$ cat config.mk
export PLATFORM = asap7
export DESIGN_NAME = m_div_seq
export DESIGN_NICKNAME = d
export VERILOG_FILES = /design/src/rtl/m_div_seq.sv
export SDC_FILE = /design/constraint.sdc
export NUM_CORES = 1
export LEC_CHECK = 0
export ABC_AREA = 1
export BUFFER_PORTS_ARGS = -buffer_cell BUFx2_ASAP7_75t_R
export CAP_MARGIN = 15
export CORE_MARGIN = 1
export CORE_UTILIZATION = 35
export CORNER = BC
export CTS_BUF_LIST = BUFx4_ASAP7_75t_R
export DETAILED_ROUTE_END_ITERATION = 8
export GPL_ROUTABILITY_DRIVEN = 0
export MAX_ROUTING_LAYER = M5
export PLACE_DENSITY_LB_ADDON = 0.3
export SLEW_MARGIN = 40
export SYNTH_ARGS = -nofsm -noshare
export SYNTH_HDL_FRONTEND = slang
export SYNTH_SLANG_ARGS = --single-unit
export TNS_END_PERCENT = 30
$ cat constraint.sdc
# times in ps, capacitances in fF
create_clock -name clk -period 790 [get_ports clk]
set_input_delay 158 -clock clk [delete_from_list [all_inputs] [get_ports clk]]
set_output_delay 158 -clock clk [all_outputs]
set_load 1 [all_outputs]
$ cat src/rtl/m_div_seq.sv
// m_div_seq: radix-2 restoring divider with RISC-V DIV/DIVU/REM/REMU semantics and start/done handshake
module m_div_seq #(
    parameter int XLEN           = 32,
    parameter int BITS_PER_CYCLE = 1
) (
    input  logic            clk,
    input  logic            resetn,
    input  logic            start,
    input  logic [1:0]      op,
    input  logic [XLEN-1:0] rs1,
    input  logic [XLEN-1:0] rs2,
    input  logic            flush,
    output logic            ready,
    output logic            done,
    output logic [XLEN-1:0] result
);
    localparam int N  = XLEN / BITS_PER_CYCLE;
    localparam int CW = N > 1 ? $clog2(N) : 1;
    localparam logic [CW-1:0] CNT_INIT = CW'(N - 1);
    typedef enum logic [1:0] {IDLE, CALC, FIX, DONE} state_t;
    state_t state, state_n;
    logic [XLEN-1:0] r, r_n, z, z_n, res_n, rt, zt, a_abs, b_abs;
    logic [2*XLEN-2:0] d, d_n, dt;
    logic [2*XLEN-1:0] diff;
    logic [CW-1:0] cnt, cnt_n;
    logic [1:0] op_q, op_n;
    logic neg_q, neg_r, nq_n, nr_n, sgn, div0, ovf;
    assign sgn   = ~op[0];
    assign a_abs = sgn && rs1[XLEN-1] ? -rs1 : rs1;
    assign b_abs = sgn && rs2[XLEN-1] ? -rs2 : rs2;
    assign div0  = rs2 == '0;
    assign ovf   = sgn && rs1 == {1'b1, {(XLEN-1){1'b0}}} && &rs2;
    assign ready = state == IDLE;
    assign done  = state == DONE;
    always_comb begin
        rt   = r;
        dt   = d;
        zt   = z;
        diff = '0;
        for (int i = 0; i < BITS_PER_CYCLE; i++) begin
            diff = {{XLEN{1'b0}}, rt} - {1'b0, dt};
            rt   = diff[2*XLEN-1] ? rt : diff[XLEN-1:0];
            zt   = {zt[XLEN-2:0], ~diff[2*XLEN-1]};
            dt   = dt >> 1;
        end
    end
    always_comb begin
        state_n = state;
        r_n     = r;
        d_n     = d;
        z_n     = z;
        cnt_n   = cnt;
        op_n    = op_q;
        nq_n    = neg_q;
        nr_n    = neg_r;
        res_n   = result;
        if (flush)
            state_n = IDLE;
        else
            case (state)
                IDLE: if (start) begin
                    if (div0 || ovf) begin
                        state_n = DONE;
                        res_n   = div0 ? (op[1] ? rs1 : '1) : (op[1] ? '0 : rs1);
                    end else begin
                        state_n = CALC;
                        r_n     = a_abs;
                        d_n     = {b_abs, {(XLEN-1){1'b0}}};
                        z_n     = '0;
                        cnt_n   = CNT_INIT;
                        op_n    = op;
                        nq_n    = sgn & (rs1[XLEN-1] ^ rs2[XLEN-1]);
                        nr_n    = sgn & rs1[XLEN-1];
                    end
                end
                CALC: begin
                    r_n     = rt;
                    d_n     = dt;
                    z_n     = zt;
                    cnt_n   = cnt - 1'b1;
                    state_n = cnt == '0 ? FIX : CALC;
                end
                FIX: begin
                    res_n   = op_q[1] ? (neg_r ? -r : r) : (neg_q ? -z : z);
                    state_n = DONE;
                end
                default: state_n = IDLE;
            endcase
    end
    always_ff @(posedge clk or negedge resetn) begin
        if (!resetn) begin
            state  <= IDLE;
            r      <= '0;
            d      <= '0;
            z      <= '0;
            cnt    <= '0;
            op_q   <= '0;
            neg_q  <= 1'b0;
            neg_r  <= 1'b0;
            result <= '0;
        end else begin
            state  <= state_n;
            r      <= r_n;
            d      <= d_n;
            z      <= z_n;
            cnt    <= cnt_n;
            op_q   <= op_n;
            neg_q  <= nq_n;
            neg_r  <= nr_n;
            result <= res_n;
        end
    end
endmodule
# Word-level counts from Yosys, hierarchy flattened
# Index checks and enable logic that the tools add are counted.
# totals
regBits,170
in_bits,70
out_inout_bits,34
wordCells,75
# op_classes
add_sub_neg,6
eq_ne,9
muxes,29
bitwise,7
reduce_logical,15
# ops
op,count
32-bit 2-to-1 mux,15
32-bit case mux with 2 select lines,3
32-bit negation,4
63-bit 2-to-1 mux,2
63-bit case mux with 2 select lines,1
32-bit by 63-bit subtractor with 64-bit output,1
"32-bit equality test, second input constant",1
32-bit logical NOT,1
32-bit AND reduction,1
4-bit AND reduction,3
5-bit 2-to-1 mux,2
5-bit case mux with 2 select lines,1
2-bit 2-to-1 mux,4
"2-bit inequality test, second input constant",3
2-bit case mux with 3 select lines,1
5-bit logical NOT,1
5-bit AND reduction,1
"5-bit by 1-bit subtractor with 5-bit output, second input constant",1
"2-bit equality test, second input constant",2
1-bit logical AND,4
1-bit NOT,4
2-bit nonzero test,2
"3-bit inequality test, second input constant",1
1-bit AND,2
other kinds (5),5

# Depth between registers and ports, before layout
# Gate-level depths: netlist (run 1).
# logic_depth
depth_word,8
mapped_depth,16
depth_no_buf,15

# Least setup slack after synthesis (run 1)
# No wires, ideal clock.
# synth_path
path_kind,input -> register
startpoint,input rs2[1]
endpoint,register r[27]
setup_ps,15.1
arrival_time_ps,367.4
required_ps,774.9
path_slack_ps,407.5
stages,12
n_path_buf,2
cell_sequence,BUFx6f OR4x2 NOR2x2 NAND3x2 NOR2x2 NAND2x2 NOR3x2 OAI21x1 NAND3x2 NOR2x2 BUFx6f AOI21x1
# synth_via
elab_chain_cells,5
elab_cells_between_ends,6
cone_classes,1 x eq/ne; 5 x reduce/logical
# synth_rtl
item,line,source
"start, declared",11,"input logic [XLEN-1:0] rs2,"
32-bit AND reduction,32,"assign ovf = sgn && rs1 == {1'b1, {(XLEN-1){1'b0}}} && &rs2;"
1-bit logical AND,32,
1-bit logical OR (*),62,if (div0 || ovf) begin
2-bit inequality test (no source line) (*),-,
5-bit AND reduction (no source line) (*),-,
"end signal, assigned",103,r <= r_n;
"end, declared",22,"logic [XLEN-1:0] r, r_n, z, z_n, res_n, rt, zt, a_abs, b_abs;"
# Every way passes the cells marked *; elsewhere a longest branch is shown, timed or not.
# A chain may end at the register's enable or synchronous reset.

# Final worst setup path (run 1)
# layout_path
startpoint,input rs1[0]
endpoint,register r[5]
# layout_via
elab_chain_cells,6
elab_cells_between_ends,11
cone_classes,1 x add/sub; 2 x eq/ne; 4 x mux; 4 x reduce/logical
# layout_rtl
item,line,source
"start, declared",10,"input logic [XLEN-1:0] rs1,"
"parallel branches: the longest is 6 deep, another holds 32-bit negation",-,
# Several ways; the timed one is not identified. The select of a mux whose other input is x is not followed.

==> impl_metrics.json, run 1 <==
{
  "status": "finished clean",
  "slew_viol_final": 0,
  "tns_ps": 0,
  "grtUsageTotal_pct": 12.1,
  "initial_core_util_pct": 35.4,
  "dieArea_um2": 780,
  "hold_depth": 1,
  "total_leakage_power_nw": 138,
  "clk_latency_ps": 65,
  "skew_ps": 5.63,
  "ctsHoldBuffers": 0,
  "rows": 95,
  "drc": 0,
  "vias": 17832,
  "worst-setup-path-type": "in2reg",
  "slew_headroom_pct": 43.8,
  "cts_max_path_buffers": 2,
  "drt-initial-drc-count": 373,
  "power_density_nw_per_um2": 5240,
  "synthTopCellsByArea": "DFFASRHQNx1, NOR2x1, OAI21x1, NAND2x1, AOI21x1",
  "synth_area_um2": 235,
  "synth_seq_cells": 169,
  "drtPass1Iterations": 4,
  "htree_levels": 4,
  "io_buffers": 103,
  "yosysSeqAreaShare_pct": 27.2,
  "period_needed_ps": 467,
  "nNetsFinal": 2260,
  "area_delta_synth_final_pct": 8.71,
  "wl_um": 5920,
  "cts_setup_buffers": 0,
  "synth_cell_types": 41,
  "synthArstFlopShare_pct": 100,
  "cts_tree": "built",
  "die_h_um": 27.9,
  "crit_fanout": 37,
  "synth_common_cells": "INVx1, NOR2x1, NAND2x1, AO21x1, DFFASRHQNx1",
  "power.total_mw": 1.34,
  "irDropWorstVdd_uv": 1460,
  "hp-class": "reg2reg",
  "yosys.cell_count.top_type": "INVx1",
  "synth-main-ff-cell": "DFFASRHQNx1",
  "grt_max_degree": 67,
  "syn_inst": 1973,
  "max_stage_delay_ps": 98,
  "root_buffer": "BUFx4",
  "ios": 104,
  "n_antenna_cell": 0,
  "clock_sinks": 169,
  "setup.worst_path.start_class": "input pin",
  "ant_nets": 0,
  "maxCapViolations": 0,
  "grt.overflow.total": 0,
  "rsz0062_at_grt": "no",
  "avgSynthCellArea_um2": 0.119,
  "reg2reg_depth": 9,
  "dr_wl_m4_um": 569,
  "place_ws_ps": 213,
  "wl_m3_um": 2810,
  "wl_m2_um": 2420,
  "detail_route.wl_per_cell_um": 2.43,
  "hpwl_um": 4610,
  "via_per_inst": 7.31,
  "drive_gt1_share_pct": 22.3,
  "slowest_stage": "NAND2x2",
  "crit_chain": "BUFx2 > OR3x1 > NOR2x1 > NAND3x1 > NOR3x1 > NAND3x1 > AOI21x1 > NOR3x2 > NAND2x2 > NAND2x1 > NAND2x1",
  "die_w_um": 27.9,
  "final_hold_viol_count": 0,
  "fmax_ghz": 2.14,
  "tightest_slew_ps": 180,
  "grt_pass1_wl_um": 8920,
  "synth_top_cell_by_area": "DFFASRHQNx1",
  "highest_layer": "M5",
  "required_ps": 839,
  "core-area_um2": 663,
  "critPathCapture": "r[5]",
  "worstReg2RegStart": "state[1]",
  "clkTransAtPathRegs_ps": 19,
  "cts_buffers": 17,
  "regToRegEndpoint": "result[6]",
  "grt_pass1_vias": 15997,
  "ys_warn_count": 1,
  "cp.arrival_ps": 515,
  "synth.top_cell.area_share_pct": 27.2,
  "finalSetupViolations": 0,
  "fin_ws_ps": 323,
  "fillers": 3406,
  "cts_resized": 0,
  "fin_crit_sh_pct": 59.1,
  "ff2ff_setup_slack_ps": 411,
  "cp-startpoint": "rs1[0]",
  "cp-end-kind": "register"
}
-- report_power, final --
group / leakage (nW) / total (mW) / internal, mW / switching (mW)
combinational: 117 / 0.782 / 0.349 / 0.433
clock: 2.19 / 0.193 / 0.0686 / 0.125
sequential: 18.5 / 0.364 / 0.298 / 0.0650
-- per-stage QoR --
| step | util, % | hold WS (ps) | area, um2 | cells |
|---|---|---|---|---|
| 2_1_floorplan | - | 36.4 | 242 | 2141 |
| 3_3_place_gp | 37.8 | 40.0 | 251 | 2399 |
| 3_5_place_dp | 37.8 | 40.2 | 251 | 2399 |
| 4_1_cts | 38.3 | 40.3 | 254 | 2430 |
| 5_1_grt | 38.5 | 42.1 | 256 | 2439 |
| 6_report | 38.5 | 40.5 | 256 | 2439 |
-- sequential cells by signal (all words and copies together), names as in the netlist --
signal  count
cnt         5
r          32
op_q        1
neg_q       1
result     32
z          32
d          63
state       2
neg_r       1
-- metal layers --
metal	track usage, %	vias to the layer above
M4	2.35	76
M3	17.9	922
M7	-	-
M2	23.1	10071
M1	-	6763
M6	-	0
M5	2.08	0
-- how the worst min path moves through the flow --
stage               start          to  slack (ps)
2_1_floorplan        z[2]        z[2]          36
3_3_place_gp   result[25]  result[25]          40
4_1_cts        result[25]  result[25]          40
6_report       result[25]  result[25]          40
5_1_grt        result[25]  result[25]          42
3_5_place_dp   result[25]  result[25]          40
-- cells by family (layout without fill, tap and decap cells) --
group | after synthesis | after routing | synth area share, %
other | 1 | 169 | 0.0186
flip-flops | 169 | 169 | 27.2
buffers and inverters | 376 | 436 | 8.37
AND/OR/NAND/NOR | 696 | 696 | 28.0
AO/OA/AOI/OAI | 600 | 600 | 27.8
adder cells (fa/ha/maj) | 40 | 40 | 2.26
XOR/XNOR | 91 | 91 | 6.22
-- final cells by class --
| type | instances | area [um2] | area share [%] |
|---|---|---|---|
| clock buffers | 20 | 2.04 | 0.798 |
| clock inverters | 11 | 0.919 | 0.359 |
| inverters | 280 | 12.3 | 4.81 |
| multi-input cells | 1427 | 151 | 59.3 |
| flip-flops and latches | 169 | 64.1 | 25.1 |
| well taps | 238 | 6.94 | 2.71 |
| tie cells | 169 | 7.39 | 2.89 |
| repair buffers | 125 | 10.5 | 4.11 |
-- worst max-delay path: cells and delay by family --
family | cells | cell delay, ps
AOI/OAI and AO/OA | 1 | 17
buffers and inverters | 1 | 16
and+or+nand+nor | 9 | 297
-- placed cells by master, fill, tap and decap left out, types with 23 or more instances in the layout --
| cell type | count |
|---|---|
| INVx1 | 277 |
| NOR2x1 | 210 |
| NAND2x1 | 181 |
| AO21x1 | 173 |
| DFFASRHQNx1 | 169 |
| TIEHIx1 | 169 |
| OAI21x1 | 147 |
| AOI21x1 | 131 |
| AND2x2 | 115 |
| BUFx2 | 102 |
| AND3x1 | 76 |
| XOR2x2 | 66 |
| AO22x1 | 60 |
| OA21x2 | 59 |
| MAJx2 | 39 |
| AND4x1 | 28 |
| NAND3x1 | 27 |
| XNOR2x2 | 23 |
No activity file was read; power rests on OpenSTA's default activity.
==> inputs of run 2 (changes only) <==
clock period = 375 ps   (was 790 ps; I/O delays follow)
==> impl_metrics.json, run 2 (synthesis results as in run 1) <==
{
  "status": "finished clean",
  "drive_gt1_share_pct": 22.9,
  "clock_sinks": 169,
  "ctsHoldBuffers": 0,
  "drtPass1Iterations": 4,
  "nNetsFinal": 2278,
  "regMostFlops": "d",
  "slew_viol_final": 0,
  "required_ps": 424,
  "grt.overflow.total": 0,
  "tightest_slew_ps": 178,
  "fin_util_pct": 38.7,
  "die_h_um": 27.9,
  "skew_ps": 7.70,
  "final_cell_area_um2": 257,
  "area_delta_synth_final_pct": 9.11,
  "dieArea_um2": 780,
  "cp-end-kind": "register",
  "power.total_mw": 2.82,
  "irDropWorstVdd_uv": 3540,
  "die_w_um": 27.9,
  "grt_max_degree": 68,
  "vias": 17900,
  "cts_buffers": 17,
  "hpwl_um": 4760,
  "placed_area_um2": 254,
  "cp.arrival_ps": 386,
  "total_leakage_power_nw": 138,
  "fin_ws_ps": 38.2,
  "drc": 0,
  "ios": 104,
  "most-common-layout-cells": "INVx1, NOR2x1, NAND2x1",
  "tns_ps": 0,
  "place_ws_ps": 28.2,
  "htree_levels": 4,
  "period_needed_ps": 337,
  "drt-initial-drc-count": 287,
  "cts_tree": "built",
  "slew_headroom_pct": 44.3,
  "grt_pass1_wl_um": 9040,
  "cts_resized": 0,
  "n_antenna_cell": 0,
  "clk_latency_ps": 66,
  "power_density_nw_per_um2": 11000,
  "fin_crit_sh_pct": 89.8,
  "grt_pass1_vias": 16180,
  "wl_um": 5970,
  "rows": 95,
  "final_common_cell": "INVx1",
  "cts_max_path_buffers": 2,
  "fmax_ghz": 2.97,
  "root_buffer": "BUFx4",
  "core-area_um2": 663,
  "largest_reg_flops": 63,
  "io_buffers": 103,
  "worst-setup-path-type": "reg2reg",
  "cts_setup_buffers": 0,
  "fillers": 3452,
  "via_per_inst": 7.28,
  "maxCapViolations": 0,
  "grtUsageTotal_pct": 12.2,
  "final_hold_viol_count": 0,
  "setup.worst_path.start_class": "register",
  "ant_nets": 0,
  "crit_fanout": 9,
  "rsz0062_at_grt": "no",
  "detail_route.wl_per_cell_um": 2.43,
  "initial_core_util_pct": 35.4,
  "hp-class": "in2async",
  "clkTransAtPathRegs_ps": 23,
  "finalSetupViolations": 0
}
-- run 2: cell types whose count changed in the layout (fill, tap and decap cells not counted) --
cell	previous run	this run
BUFx16f	3	0
BUFx3	14	31
BUFx4	20	17
BUFx6f	6	10
INVx2	6	11
INVx3	2	3
INVx4	1	2
INVx5	5	2
-- run 2: critical path, cell delays in order, from the launching register on --
cell and delay, ps:
DFFASRHQNx1 57, INVx1 27, NOR2x1 16, NOR2x1 17, NAND2x1 17, NOR2x1 10, NAND2x1 19, NAND2x1 14
NAND2x1 15, AOI21x1 13, OAI21x1 16, NAND3x1 17, NAND2x2 29, BUFx3 25, NAND2x1 10, NAND2x1 10
-- run 2: area by class of cell --
cell class | count | area (um2) | area share, %
multi-input cells | 1427 | 151 | 59.0
flip-flops and latches | 169 | 64.1 | 25.0
inverters | 280 | 12.3 | 4.79
repair buffers | 143 | 11.6 | 4.52
tie cells | 169 | 7.39 | 2.88
well taps | 238 | 6.94 | 2.70
clock buffers | 17 | 1.74 | 0.676
clock inverters | 15 | 1.06 | 0.415
-- run 2: where the power goes --
group / internal (mW) / switching [mW]
clock: 0.127 / 0.262
combinational: 0.746 / 0.946
sequential: 0.629 / 0.112
total: 1.50 / 1.32
-- run 2: path summary, 6_finish.rpt --
path / startpoint / endpoint / slack, ps / cells past startpoint
max in group asynchronous: resetn / r[12] / 241 / 2
min in group clk: rs2[27] / d[58] / 33 / 4
max: r[3] / r[20] / 38 / 15
max reg2reg: r[3] / r[20] / 38 / 15
min reg2reg: cnt[3] / cnt[3] / 43 / 1
min: resetn / z[28] / 24 / 1
-- run 2: routing by layer --
layer,vias to the layer above,GRT usage [%],part of all wire (%),wire length [um]
M5,0,1.87,1.8,105
M7,-,-,0,0
M4,74,2.79,9.9,593
M2,10083,22.6,40,2410
M3,945,18.4,48,2860
M1,6798,-,-,-
M6,0,-,0,0
-- run 2: metrics by stage --
stage          hold WS, ps  cells
5_1_grt               19.9   2458
6_report              23.9   2458
3_5_place_dp          43.7   2426
3_3_place_gp          42.2   2426
2_1_floorplan         36.4   2141
4_1_cts               26.4   2458
==> inputs of run 3 (changes only) <==
CELL_PAD_IN_SITES_DETAIL_PLACEMENT = 1   (was unset)
CELL_PAD_IN_SITES_GLOBAL_PLACEMENT = 2   (was unset)
CTS_BUF_LIST = BUFx2_ASAP7_75t_R   (was BUFx4_ASAP7_75t_R)
PLACE_DENSITY_LB_ADDON = 0.2   (was 0.3)
==> impl_metrics.json, run 3 (synthesis results as in run 1) <==
{
  "status": "finished clean",
  "hpwl_um": 5260,
  "rows": 95,
  "nNetsFinal": 2291,
  "fin_crit_sh_pct": 91.0,
  "clk_latency_ps": 75,
  "ff2ff_setup_slack_ps": 34,
  "core-area_um2": 663,
  "slew_viol_final": 0,
  "wl_m2_um": 2750,
  "drt-initial-drc-count": 307,
  "htree_levels": 4,
  "dieArea_um2": 780,
  "ctsHoldBuffers": 0,
  "fillers": 4379,
  "slew_headroom_pct": 54.4,
  "fin_ws_ps": 33.8,
  "largest_reg_flops": 63,
  "wl_um": 6550,
  "cts_resized": 0,
  "final_common_cell": "INVx1",
  "place_ws_ps": 31.2,
  "io_buffers": 103,
  "wl_m3_um": 3320,
  "ant_nets": 0,
  "fmax_ghz": 2.93,
  "die_h_um": 27.9,
  "setup.worst_path.start_class": "register",
  "path_common_cell": "NAND2x1",
  "drc": 0,
  "grt_pass1_wl_um": 9800,
  "dr_wl_m4_um": 351,
  "regMostFlops": "d",
  "regToRegEndpoint": "r[16]",
  "irDropWorstVdd_uv": 2770,
  "tns_ps": 0,
  "crit_fanout": 7,
  "cts_setup_buffers": 0,
  "grtUsageTotal_pct": 13.4,
  "initial_core_util_pct": 35.4,
  "cts_max_path_buffers": 2,
  "skew_ps": 6.70,
  "finalSetupViolations": 0,
  "via_per_inst": 7.23,
  "cts_buffers": 17,
  "most-common-layout-cells": "INVx1, NOR2x1, NAND2x1",
  "fin_util_pct": 39.1,
  "period_needed_ps": 341,
  "hp-class": "in2async",
  "grt_pass1_vias": 16857,
  "slowest_stage": "DFFASRHQNx1",
  "total_leakage_power_nw": 140,
  "reg2reg_depth": 15,
  "final_hold_viol_count": 0,
  "grt.overflow.total": 0,
  "maxCapViolations": 0,
  "worst-setup-path-type": "reg2reg",
  "grt_max_degree": 68,
  "max_stage_delay_ps": 63,
  "power_density_nw_per_um2": 11000,
  "die_w_um": 27.9,
  "rsz0062_at_grt": "no",
  "cp.arrival_ps": 400,
  "cts_tree": "built",
  "power.total_mw": 2.85,
  "required_ps": 434,
  "detail_route.wl_per_cell_um": 2.65,
  "area_delta_synth_final_pct": 10.4,
  "worstReg2RegStart": "r[3]",
  "vias": 17864,
  "clkTransAtPathRegs_ps": 39,
  "drive_gt1_share_pct": 23.4,
  "root_buffer": "BUFx2",
  "clock_sinks": 169,
  "cp-end-kind": "register",
  "tightest_slew_ps": 146,
  "n_antenna_cell": 0,
  "drtPass1Iterations": 4,
  "crit_chain": "INVx1 > NOR2x1 > NOR2x1 > NAND2x1 > NOR2x1 > NAND2x1 > NAND2x1 > NAND2x1 > AOI21x1 > OAI21x1 > NAND3x1 > NAND2x2 > BUFx3 > NAND2x1 > NAND2x1",
  "ios": 104
}
run 3: cell count changes in the layout (fill, tap and decap cells not counted), sizes merged:
cell,before,now
INV,295,289
CKINVDC,0,6
BUF,160,173
run 3: worst max path at each step:
stage | startpoint | end | slack, ps
floorplan | rs2[1] | r[27] | 75
global placement | rs1[0] | result[27] | 35
detailed placement | rs1[0] | result[27] | 31
CTS | r[3] | r[16] | 34
global route | r[3] | r[16] | 22
finish | r[3] | r[16] | 34
run 3: area by class of cell:
| class | instances | area, um2 | area share [%] |
|---|---|---|---|
| multi-input combinational | 1427 | 152 | 58.4 |
| inverter | 280 | 12.3 | 4.74 |
| clock buffer | 17 | 1.24 | 0.477 |
| sequential | 169 | 64.1 | 24.7 |
| clock inverter | 15 | 2.87 | 1.11 |
| tap | 238 | 6.94 | 2.67 |
| tie | 169 | 7.39 | 2.85 |
| timing repair buffer | 156 | 13.2 | 5.09 |
run 3: critical path, delay by kind of cell, from the launching register on:
| family | cells | cell delay, ps |
|---|---|---|
| buffers and inverters | 2 | 55 |
| and+or+nand+nor | 11 | 172 |
| AOI/OAI and AO/OA | 2 | 29 |
| DFF | 1 | 63 |
run 3: stage by stage:
| stage | cells | hold WS (ps) | area (um2) |
|---|---|---|---|
| floorplan | 2141 | 36.4 | 242 |
| CTS | 2471 | 8.76 | 260 |
| global route | 2471 | 7.25 | 260 |
| finish | 2471 | 15.5 | 260 |
| global placement | 2439 | 42.2 | 255 |
| detailed placement | 2439 | 42.8 | 255 |
run 3: routing by layer:
metal  track usage (%)  share of wire, %  up-vias
M2                24.6                42    10292
M6                   -                 0        0
M7                   -                 0        -
M4                1.65               5.4       83
M3                21.8                51      664
M5                1.97               2.0        0
M1                   -                 -     6825
run 3: power breakdown:
| part | internal, mW | leakage (nW) | switching, mW |
|---|---|---|---|
| registers | 0.629 | 18.5 | 0.108 |
| logic | 0.752 | 119 | 0.960 |
| clock network | 0.103 | 2.03 | 0.303 |
